<file path="src/rtl/fifo_pkg.sv">
// Shared defaults for the FIFO read-side packer.
package fifo_pkg;

    localparam int DEF_DATA_WIDTH = 8;
    localparam int DEF_PACK       = 4;

    typedef logic [DEF_DATA_WIDTH-1:0] lane_t;

endpackage

</file>
<file path="src/rtl/fifo_rd_packer.sv">
// Pops FIFO words (1-cycle read latency) and packs PACK of them into
// one wide valid/ready beat; flush emits a partial beat with a keep mask.
module fifo_rd_packer
    import fifo_pkg::*;
#(
    parameter int DATA_WIDTH = DEF_DATA_WIDTH,
    parameter int PACK       = DEF_PACK
) (
    input  logic                       rclock,
    input  logic                       rreset,
    input  logic                       fifo_empty,
    input  logic [DATA_WIDTH-1:0]      fifo_dout,
    output logic                       fifo_r_en,
    input  logic                       flush,
    output logic [DATA_WIDTH*PACK-1:0] out_data,
    output logic [PACK-1:0]            out_keep,
    output logic                       out_valid,
    input  logic                       out_ready,
    output logic                       busy
);

    localparam int CW = $clog2(PACK + 1);

    logic [DATA_WIDTH-1:0]      acc [PACK];
    logic [CW-1:0]              acc_cnt;
    logic                       rd_pend;
    logic                       flush_pend;
    logic                       full;
    logic                       flush_fire;
    logic                       xfer;
    logic                       space;
    logic [DATA_WIDTH*PACK-1:0] pack_data;
    logic [PACK-1:0]            pack_keep;

    always_comb begin
        full       = (acc_cnt == CW'(PACK));
        flush_fire = flush_pend && (acc_cnt != '0) && !rd_pend;
        xfer       = (full || flush_fire) && (!out_valid || out_ready);
        space      = (int'(acc_cnt) + int'(rd_pend)) < PACK;
        fifo_r_en  = rreset && !fifo_empty && !flush_pend
                     && (space || (xfer && full));
        busy       = (acc_cnt != '0) || rd_pend || flush_pend || out_valid;
    end

    // Lanes above the fill level may hold stale words; mask them out.
    always_comb begin
        pack_data = '0;
        pack_keep = '0;
        for (int i = 0; i < PACK; i++) begin
            pack_keep[i] = (i < int'(acc_cnt));
            if (pack_keep[i]) begin
                pack_data[i*DATA_WIDTH +: DATA_WIDTH] = acc[i];
            end
        end
    end

    always_ff @(posedge rclock or negedge rreset) begin
        if (!rreset) begin
            for (int i = 0; i < PACK; i++) begin
                acc[i] <= '0;
            end
            acc_cnt <= '0;
            rd_pend <= 1'b0;
        end else begin
            rd_pend <= fifo_r_en;
            if (rd_pend) begin
                if (xfer) begin
                    acc[0]  <= fifo_dout;
                    acc_cnt <= CW'(1);
                end else begin
                    for (int i = 0; i < PACK; i++) begin
                        if (i == int'(acc_cnt)) begin
                            acc[i] <= fifo_dout;
                        end
                    end
                    acc_cnt <= acc_cnt + CW'(1);
                end
            end else if (xfer) begin
                acc_cnt <= '0;
            end
        end
    end

    // An empty flush (nothing held or in flight) retires after one cycle.
    always_ff @(posedge rclock or negedge rreset) begin
        if (!rreset) begin
            flush_pend <= 1'b0;
        end else if ((xfer && flush_fire)
                     || (flush_pend && acc_cnt == '0 && !rd_pend)) begin
            flush_pend <= 1'b0;
        end else if (flush) begin
            flush_pend <= 1'b1;
        end
    end

    always_ff @(posedge rclock or negedge rreset) begin
        if (!rreset) begin
            out_data  <= '0;
            out_keep  <= '0;
            out_valid <= 1'b0;
        end else if (xfer) begin
            out_data  <= pack_data;
            out_keep  <= pack_keep;
            out_valid <= 1'b1;
        end else if (out_ready) begin
            out_valid <= 1'b0;
        end
    end

endmodule

</file>
<file path="config.mk">
export PLATFORM = asap7
export DESIGN_NAME = fifo_rd_packer
export DESIGN_NICKNAME = d
export VERILOG_FILES = /design/src/rtl/fifo_pkg.sv /design/src/rtl/fifo_rd_packer.sv
export SDC_FILE = /design/constraint.sdc
export NUM_CORES = 1
export LEC_CHECK = 0
export ABC_AREA = 1
export CAP_MARGIN = 40
export CORE_MARGIN = 1
export CORE_UTILIZATION = 65
export CORNER = BC
export DETAILED_ROUTE_END_ITERATION = 12
export DONT_BUFFER_PORTS = 1
export PLACE_DENSITY = 0.91
export SETUP_SLACK_MARGIN = 20.0
export SLEW_MARGIN = 25
export SYNTH_ARGS = -nofsm -noshare
export SYNTH_HDL_FRONTEND = slang
export SYNTH_SLANG_ARGS = --single-unit
</file>
<file path="constraint.sdc">
# times in ps, capacitances in fF
create_clock -name rclock -period 290 [get_ports rclock]
set_input_delay 29 -clock rclock [delete_from_list [all_inputs] [get_ports rclock]]
set_output_delay 29 -clock rclock [all_outputs]
set_load 1 [all_outputs]
</file>
---- Word level (Yosys, flattened, before mapping) ----
Cells that the tools add are included.
storage, ports and cells
  output and inout port bits .............. 39
  register bits after elaboration ......... 74
  input bits .............................. 13
cells by class
  magnitude comparators ................... 5
  $add $sub $neg .......................... 2
  multiplexer cells ....................... 13
  equal/unequal tests ..................... 4
  bitwise logic cells ..................... 1
  reductions and logical operators ........ 32
operators with widths
  cell                                                number
  two-way mux 8 bit                                   6
  logical AND 1 bit                                   10
  two-way mux 3 bit                                   3
  AND reduction 3 bit                                 3
  nonzero test 2 bit                                  4
  logical OR 1 bit                                    7
  equality test 3 bit, first input constant           2
  zero test 3 bit                                     2
  < comparator 1 x 3 -> 1 bit, first input constant   2
  < comparator 2 x 3 -> 1 bit, first input constant   2
  adder 3 x 1 -> 4 bit                                1
  zero test 1 bit                                     4
  < comparator 4 x 3 -> 1 bit, second input constant  1
  two-way mux 1 bit                                   4
  adder 3 x 1 -> 3 bit, second input constant         1
  equality test 2 x 3 -> 1 bit, first input constant  1
  equality test 3 bit, second input constant          1
  nonzero test 3 bit                                  1
  AND reduction 2 bit                                 1
  inverter 1 bit                                      1

---- Logic depth before layout (Yosys ltp) ----
Gate-level depths: netlist of the first run.
  word-level depth ........................ 8
  depth in mapped cells ................... 10
  depth with buffers taken out ............ 8

---- Worst setup path before layout of the first run ----
Ideal clock, no wire load.
  path kind ............................... register to register
  start ................................... register rd_pend
  end ..................................... register acc[15] in the netlist's numbering
  cell stages (with the launch flop) ...... 9
  path slack .............................. 102.5 ps
  path buffers ............................ 2
  library setup time ...................... 14.9 ps
  data required time ...................... 275.1 ps
  arrival ................................. 172.6 ps
  clock period less this slack ............ 187.5 ps
  path through ............................ DFFASRHQNx1 -> BUFx6f -> INVx5 -> OAI21x1 -> NAND2x2 -> OAI21x1 -> BUFx6f -> OAI21x1 -> NAND2x2
between the ends
  cells in the longest elaborated chain, start to end .. 6
RTL lines
  item                               RTL line              source
  start: declaration                 fifo_rd_packer.sv:26  logic rd_pend;
  start signal: assignment           fifo_rd_packer.sv:65  rd_pend <= fifo_r_en;
  zero test 1 bit                    fifo_rd_packer.sv:37  flush_fire = flush_pend && (acc_cnt != '0) && !rd_pend;
  logical AND 1 bit                  fifo_rd_packer.sv:37
  logical OR 1 bit                   fifo_rd_packer.sv:38  xfer = (full || flush_fire) && (!out_valid || out_ready);
  logical AND 1 bit                  fifo_rd_packer.sv:38
  inverter 1 bit (no line)           --
  AND reduction 3 bit (no line) (*)  --
  end signal: indexed assignment     fifo_rd_packer.sv:73  acc[i] <= fifo_dout;
  end: declaration                   fifo_rd_packer.sv:24  logic [DATA_WIDTH-1:0] acc [PACK];
Mark *: on every way between the ends. The rest lies on a longest branch, timed or not.
A chain may end at the register's enable or synchronous reset.

---- Worst setup path in the final report of the first run ----
  start ................................... register acc_cnt[0]
  end ..................................... output fifo_r_en
between the ends
  cells in the longest elaborated chain, start to end .. 8
  elaborated cells on any way between the ends .. 11
  those cells by class .................... add/sub (1); order compare (1); eq/ne (1); reduce/logical (8)
RTL lines
  item                                                                          RTL line              source
  start: declaration                                                            fifo_rd_packer.sv:25  logic [CW-1:0] acc_cnt;
  start signal: assignment                                                      fifo_rd_packer.sv:76  acc_cnt <= acc_cnt + CW'(1);
  parallel branches: the longest is 6 deep, another holds adder 3 x 1 -> 4 bit  --
  logical OR 1 bit (*)                                                          fifo_rd_packer.sv:41  && (space || (xfer && full));
  logical AND 1 bit (*)                                                         fifo_rd_packer.sv:41
  end: declaration                                                              fifo_rd_packer.sv:13  output logic fifo_r_en,
Mark *: on every way between the ends.

==> results of run 1 <==
[where the power goes]
group          switching [mW]  internal [mW]  total, mW
registers              0.0986          0.526      0.625
logic                   0.444          0.234      0.678
clock network           0.136         0.0845      0.221
total                   0.679          0.845       1.52
[cell families (layout without fill, tap and decap cells)]
family	Yosys count	in the layout
simple gates	114	114
buf+inv	87	119
compound gates	78	78
flops	74	74
other cells	1	74
xor+xnor	1	1
[worst min-delay path by stage]
stage | start | end | slack (ps) | depth (start not counted)
after global routing | flush | flush_pend$_DFFE_PN0P_ | 1 | 4
after CTS | fifo_dout[2] | acc[18]$_DFFE_PN0P_ | 0.5 | 3
after detailed placement | rreset | out_data[16]$_DFFE_PN0P_ | 13 | 0
after floorplan | rreset | acc[0]$_DFFE_PN0P_ | 12 | 0
final | rreset | out_data[16]$_DFFE_PN0P_ | 3 | 2
after global placement | rreset | acc[9]$_DFFE_PN0P_ | 16 | 0
[final cells by class]
cell class / count / area (um^2) / share of cell area
sequential: 74 / 28.05 / 0.4545
multi-input combinational: 193 / 20.97 / 0.3397
inverter: 71 / 3.251 / 0.05268
tie: 74 / 3.237 / 0.05245
timing repair buffer: 32 / 2.901 / 0.04701
tap: 66 / 1.925 / 0.03118
clock buffer: 12 / 1.079 / 0.01748
clock inverter: 4 / 0.3062 / 0.004961
[sequential cells by signal, indices dropped and copies added (netlist names)]
register,cells
acc,32
acc_cnt,3
flush_pend,1
out_data,32
out_keep,4
out_valid,1
rd_pend,1
[cell usage in the layout (no fill, tap or decap), types with 2 or more instances in the layout]
master        n
DFFASRHQNx1  74
OA21x2        2
OAI21x1      34
AOI21x1       3
INVx1        64
BUFx2        35
AND3x1        3
AO21x1       33
BUFx3         4
NAND2x2      15
TIEHIx1      74
AO21x2        4
OR3x1         3
NAND3x1      21
BUFx8         2
NAND2x1      33
NOR2x2        4
INVx3         3
NOR2x1       31
INVx2         6
[critical path, delay by kind of cell (launching register included)]
kind / cells / cell delay [ps]
flops: 1 / 72
buf+inv: 1 / 26
simple gates: 3 / 76
[routing by layer]
layer  vias to the layer above  wire length (um)
M7                           -                 0
M5                           0                33
M1                        1217                 -
M6                           0                 0
M2                        1806               291
M4                          44               125
M3                         253               489
==> flow_summary.toml, run 1 <==
[power]
power_mw = 1.524
p_leak_nw = 27.09
ir_drop_mv = 7.055
powerDensity_nw_per_um2 = 24690

[placement]
placed_area_um2 = 57.93
dp.cells = 483
place_ws_ps = 67.27
port_buffers = 0
gp_congestion = 0.5307
dp_hpwl_um = 660.4

[clock_network]
cts_hold_buf = 15
clockRootBuffer = "BUFx2"
clk_path_buf_depth = 2
postCtsSetupRepairBufs = 0
htree_levels = 3
cts-resized-gates = 0
cts_tree = "built"
insertion_delay_ps = 47
cts_made_buffers = 9
clock-sinks = 74
cts.clk_slew.worst_paths_ps = 27

[logic_synthesis]
yosys-top-cells-count = "DFFASRHQNx1 (74), INVx1 (64), OAI21x1 (34)"
synth-simple-area-share = 0.2338
synthAdderAreaFrac = 0
yosysSeqAreaShare = 0.5165
yosysMostFrequentCell = "DFFASRHQNx1"
synth_top_cell_area_share = 0.5165
synth-compound-area-share = 0.1493
syn_area_per_cell_um2 = 0.1530
synth_seq_cells = 74
synthArstFlopShare = 1.000
synthFlopType = "DFFASRHQNx1"
syn_area_um2 = 54.31
ys_top_cells_by_area = "DFFASRHQNx1 (52%), OAI21x1 (7.3%), NAND3x1 (6.2%)"
synth-xor-area-share = 0.002953
synth_comb_area_leader = "simple AND/OR/NAND/NOR gates"
ys_types = 29
post-synth-top-area-cell = "DFFASRHQNx1"
syn_inst = 355
synth_warnings = 1

[setup_path]
start_kind = "register"
slowest_delay_ps = 72
crit_required_ps = 261
crit_end = "fifo_r_en"
crit_path_end_kind = "output port"
r2r_end = "acc[22]$_DFFE_PN0P_"
cp_slowest_cell = "DFFASRHQNx1"
critPathKind = "register to output port"
crit_path_cell_trace = "INVx1 -> AND3x1 -> NAND2x2 -> AND4x1"
critPathMaxFanout = 8
worst_ep_arrival_time_ps = 223
rr_worst_depth = 5
cp-startpoint = "acc_cnt[0]$_DFFE_PN0P_"
r2r_slack_ps = 59
reg2reg_from = "acc_cnt[0]$_DFFE_PN0P_"

[global_route]
m2_usage = 0.2101
grt_pass1_vias = 3032
grt_busiest_layer = "M2"
grt-ovfl-total = 0
grt_pass1_wl_um = 1512
grt_start_max_net_pins = 76
grtUsagem3 = 0.1976
grt_util_m4 = 0.04474
grt_usage = 0.09734

[sta]
fin_crit_sh = 0.8677
hold_violations = 0
worst_pin_slew_ps = 99.19
worst_slack_ps = 38.38
setup-tns-final_ps = 0
whs_ps = 3.450
fin_crit_ps = 251.6
skew_ps = 3.558
setup_violations = 0
fmaxAchievable_mhz = 3974
rsz0062_at_grt = "no"
drv_slew = 0
slew_headroom = 0.6900

[final_layout]
area_growth_pct = 13.64
antenna_cells = 0
fin_nets = 468
final_cell_area_um2 = 61.72
post_layout_nonfiller_instances = 526
fillCellCount = 349
final_util = 0.7635
drive_gt1_frac = 0.1804

[status]
status = "completed"

[die]
die_x_um = 11.14
initial_core_util = 0.6719
rows = 33
core_area_um2 = 80.83
die_height_um = 11.14
die-area_um2 = 124.1
boundaryPins = 52

[detailed_routing]
drt_iter0_drc = 55
viasPerCell = 6.312
ant_nets = 0
drc = 0
routedWlPerCell_um = 1.787
first_pass_iters = 4
vias = 3320
wl_um = 940

[worst_hold_path]
worstHoldPathType = "input port to asynchronous set/reset pin"

[run]
maxCapViolCount = 0
No activity file was read; power rests on OpenSTA's default activity.
==> run 2, diff against run 1 <==
- ABC_AREA: 1 -> 0
==> flow_summary.toml, run 2 <==
[final_layout]
final_cell_area_um2 = 56.47
reg.largest.list = "acc: 32 flops, out_data: 32 flops, out_keep: 4 flops"
fin_nets = 412
final_cell_mix = "DFFASRHQNx1 (74), TIEHIx1 (74), INVx1 (52)"
antenna_cells = 0
drive_gt1_frac = 0.2525
final_util = 0.7858
area_growth_pct = 16.73
post_layout_nonfiller_instances = 466

[die]
die-area_um2 = 112.9
die_height_um = 10.63
die_x_um = 10.63
rows = 31
initial_core_util = 0.6732
core_area_um2 = 71.86
boundaryPins = 52

[setup_path]
crit_path_end_kind = "output port"
crit_required_ps = 261
crit_path_cell_trace = "NOR3x1 -> AND2x2 -> INVx1 -> AND5x1"
slowest_delay_ps = 67
critPathMaxFanout = 18
start_kind = "register"
worst_ep_arrival_time_ps = 229
cp_slowest_cell = "DFFASRHQNx1"
critPathKind = "register to output port"

[logic_synthesis]
ys_top_cells_by_area = "DFFASRHQNx1 (58%), OAI22x1 (4.8%), INVx1 (4.7%)"
syn_area_per_cell_um2 = 0.1634
yosys-top-cells-count = "DFFASRHQNx1 (74), INVx1 (52), AO21x1 (21), NAND2x1 (21), NOR2x1 (19)"
synthFlopType = "DFFASRHQNx1"
ys_types = 29
syn_inst = 296
synth_warnings = 1
yosysMostFrequentCell = "DFFASRHQNx1"
syn_area_um2 = 48.38
synth_seq_cells = 74
post-synth-top-area-cell = "DFFASRHQNx1"
yosysSeqAreaShare = 0.5799
synth_top_cell_area_share = 0.5799
synthArstFlopShare = 1.000

[power]
p_clk_frac = 0.165
p_leak_nw = 23.19
seq_power_share = 0.440
p_int_mw = 1.019
power_mw = 1.633
ir_drop_mv = 7.587
power_frac_comb = 0.396
swShare = 0.3756
p_sw_mw = 0.6133
powerDensity_nw_per_um2 = 28910

[clock_network]
cts.clk_slew.worst_paths_ps = 26
clockRootBuffer = "BUFx2"
cts_made_buffers = 9
clock-sinks = 74
clk_path_buf_depth = 2
cts_tree = "built"
insertion_delay_ps = 47
htree_levels = 3

[detailed_routing]
first_pass_iters = 4
wl_um = 874
drt_iter0_drc = 85
vias = 3140
routedWlPerCell_um = 1.876
ant_nets = 0
drc = 0
viasPerCell = 6.738

[global_route]
m2_usage = 0.2335
grtUsagem3 = 0.1842
grt-ovfl-total = 0
grt_pass1_vias = 2811
grt_pass1_wl_um = 1395
grt_start_max_net_pins = 75
grt_busiest_layer = "M2"
grt_usage = 0.09758
grt_util_m4 = 0.03084

[worst_hold_path]
worstHoldPathType = "input port to asynchronous set/reset pin"

[sta]
setup-tns-final_ps = 0
rsz0062_at_grt = "no"
skew_ps = 4.117
fmaxAchievable_mhz = 3880
fin_crit_ps = 257.7
setup_violations = 0
slew_headroom = 0.6116
worst_pin_slew_ps = 124.3
fin_crit_sh = 0.8888
hold_violations = 0
drv_slew = 0

[placement]
dp_hpwl_um = 571.4
dp.cells = 413
port_buffers = 0
gp_congestion = 0.5693
placed_area_um2 = 51.45

[run]
maxCapViolCount = 0

[status]
status = "completed"
## run 2: worst max-delay path, delay by kind of cell (launching register included)
family	cells	cell delay, ps
simple gates	3	100
buf+inv	1	12
flops	1	67
## run 2: power groups by stage
stage / Clock (mW) / Combinational (mW) / Sequential [mW]
6_report: 0.269 / 0.646 / 0.718
5_1_grt: 0.282 / 0.676 / 0.727
4_1_cts: 0.270 / 0.626 / 0.722
3_5_place_dp: 0 / 0.586 / 0.733
3_3_place_gp: 0 / 0.576 / 0.729
2_1_floorplan: 0 / 0.611 / 0.701
## run 2: what timing repair did
action	4_1_cts	5_1_grt
hold endpoints to repair	109	29
setup buffers	0	3
setup endpoints to repair	0	1
gates resized for setup	0	0
hold buffers	26	6
## run 2: kinds of logic after synthesis
| group | after synthesis | synth area share |
|---|---|---|
| AOI/OAI and AO/OA | 81 | 0.1902 |
| buffers and inverters | 72 | 0.08981 |
| DFF | 74 | 0.5799 |
| other | 1 | 0.0009042 |
| and+or+nand+nor | 68 | 0.1392 |
## run 2: worst paths after layout
path	startpoint	end	slack, ps	cells past startpoint
max	acc_cnt[0]$_DFFE_PN0P_	fifo_r_en	32	4
min	rreset	out_data[6]$_DFFE_PN0P_	5	3
max reg2reg	acc_cnt[2]$_DFFE_PN0P_	out_data[22]$_DFFE_PN0P_	49	4
min reg2reg	acc[4]$_DFFE_PN0P_	out_data[28]$_DFFE_PN0P_	37	1
max in group asynchronous	rreset	acc[17]$_DFFE_PN0P_	213	5
min in group rclock	fifo_empty	rd_pend$_DFF_PN0_	5	3
## run 2: metrics by stage
| stage | hold WS, ps | worst slack, ps |
|---|---|---|
| finish | 4.672 | 32.25 |
| global route | 2.372 | 23.98 |
| CTS | 0.001991 | 24.23 |
| detailed placement | 13.42 | 57.41 |
| global placement | 16.46 | 63.51 |
| floorplan | 12.10 | 111.6 |
## run 2: cell type report
class / instances / area [um^2]
Multi-Input combinational cell: 149 / 15.94
Fill cell: 290 / 15.40
Clock buffer: 14 / 1.604
Tap cell: 62 / 1.808
Timing Repair Buffer: 38 / 3.324
Sequential cell: 74 / 28.05
Clock inverter: 2 / 0.1750
Tie cell: 74 / 3.237
Inverter: 53 / 2.333
## run 2: metal layers
layer	routed length, um	up-vias
M7	0	-
M6	0	0
M5	30	0
M4	129	45
M3	426	278
M2	287	1706
M1	-	1111
==> run 3, diff against run 2 <==
- RECOVER_POWER: not set -> 100
==> flow_summary.toml, run 3 (synthesized netlist as in run 2, its figures left out) <==
[global_route]
grt_pass1_wl_um = 1395
grt-ovfl-total = 0
grt_pass1_vias = 2811
grt_start_max_net_pins = 75
grt_usage = 0.09758

[die]
core_area_um2 = 71.86
die_x_um = 10.63
die-area_um2 = 112.9
boundaryPins = 52
rows = 31
die_height_um = 10.63
initial_core_util = 0.6732

[placement]
port_buffers = 0
place_ws_ps = 57.41
placed_area_um2 = 51.45
gp_congestion = 0.5693
dp.cells = 413
dp_hpwl_um = 571.4

[clock_network]
cts.clk_slew.worst_paths_ps = 26
clk_path_buf_depth = 2
clockRootBuffer = "BUFx2"
insertion_delay_ps = 47
htree_levels = 3
cts_tree = "built"
clock-sinks = 74
cts_made_buffers = 9

[final_layout]
fin_nets = 412
drive_gt1_frac = 0.2475
final_cell_mix = "DFFASRHQNx1 (74), TIEHIx1 (74), INVx1 (53)"
area_growth_pct = 15.46
antenna_cells = 0
final_util = 0.7772
post_layout_nonfiller_instances = 466
reg.largest.list = "acc: 32 flops, out_data: 32 flops, out_keep: 4 flops"
final_cell_area_um2 = 55.86

[setup_path]
start_kind = "register"
crit_path_cell_trace = "INVx1 -> NAND2x1 -> AO21x1 -> AO32x2"
worst_ep_arrival_time_ps = 289
cp_slowest_cell = "DFFASRHQNx1"
slowest_delay_ps = 67
crit_required_ps = 323
rr_worst_depth = 4
r2r_slack_ps = 34
crit_path_end_kind = "register"
cp_top_family = "compound AO/OA/AOI/OAI gates"
critPathBufInv = 1
r2r_end = "out_data[23]$_DFFE_PN0P_"
reg2reg_from = "acc_cnt[2]$_DFFE_PN0P_"
critPathKind = "register to register"
critPathMaxFanout = 19

[sta]
whs_ps = 2.224
fin_crit_sh = 0.8814
setup_violations = 0
rsz0062_at_grt = "no"
slew_headroom = 0.6177
fin_crit_ps = 255.6
setup-tns-final_ps = 0
skew_ps = 4.182
worst_slack_ps = 34.40
drv_slew = 0
fmaxAchievable_mhz = 3912
hold_violations = 0
worst_pin_slew_ps = 122.3

[detailed_routing]
wl_m4_um = 129
vias = 3126
ant_nets = 0
wl_m2_um = 286
first_pass_iters = 3
top_layer = "M5"
wl_um = 874
drt_iter0_drc = 83
dr_wl_m3_um = 423
routedWlPerCell_um = 1.876
viasPerCell = 6.708
drc = 0

[power]
ir_drop_mv = 7.424
swShare = 0.3769
power_frac_comb = 0.392
p_clk_frac = 0.166
p_sw_mw = 0.6114
powerDensity_nw_per_um2 = 29040
p_leak_nw = 22.40
power_mw = 1.622
seq_power_share = 0.442
p_int_mw = 1.011

[run]
maxCapViolCount = 0

[worst_hold_path]
worstHoldPathType = "input port to asynchronous set/reset pin"

[status]
status = "completed"
## run 3: changes by cell type in the layout (fill, tap and decap cells not counted)
cell,delta
AND2x2,+1
AO21x2,-1
INVx2,-1
BUFx2,+4
BUFx3,-2
AO21x1,+1
INVx1,+1
AND2x4,-1
BUFx16f,-2
## run 3: repair_timing
action | in CTS | in global routing
endpoints found under the hold margin | 109 | 29
hold buffers | 26 | 6
setup buffers | 0 | 3
endpoints found under the setup margin | 0 | 1
resized for setup | 0 | 0
## run 3: tightest hold or removal path, cell delays in order
cell and delay [ps]:
BUFx2 10, BUFx2 12, BUFx2 22
## run 3: metal layers
layer	track usage	vias to the layer above
M1	-	1111
M2	0.2335	1689
M3	0.1842	276
M4	0.03084	50
M5	0.03473	0
M6	0	0
M7	0	-
## run 3: cell type report
type | count | area (um^2)
multi-input combinational | 149 | 15.86
clock inverter | 2 | 0.1750
tap | 62 | 1.808
sequential | 74 | 28.05
inverter | 53 | 2.318
timing repair buffer | 38 | 2.799
tie | 74 | 3.237
clock buffer | 14 | 1.604
fill | 295 | 16.01
## run 3: worst max path at each step
stage / to / cells past startpoint / start
2_1_floorplan: acc[21]$_DFFE_PN0P_ / 7 / acc_cnt[2]$_DFFE_PN0P_
3_3_place_gp: out_data[19]$_DFFE_PN0P_ / 4 / acc_cnt[1]$_DFFE_PN0P_
3_5_place_dp: out_data[23]$_DFFE_PN0P_ / 4 / acc_cnt[1]$_DFFE_PN0P_
4_1_cts: fifo_r_en / 4 / rd_pend$_DFF_PN0_
5_1_grt: fifo_r_en / 4 / acc_cnt[0]$_DFFE_PN0P_
6_report: out_data[23]$_DFFE_PN0P_ / 4 / acc_cnt[2]$_DFFE_PN0P_
## run 3: power groups by stage
| stage | clock network (mW) | registers (mW) | logic, mW |
|---|---|---|---|
| global route | 0.282 | 0.726 | 0.666 |
| CTS | 0.270 | 0.722 | 0.626 |
| global placement | 0 | 0.729 | 0.576 |
| floorplan | 0 | 0.701 | 0.611 |
| detailed placement | 0 | 0.733 | 0.586 |
| finish | 0.269 | 0.717 | 0.636 |
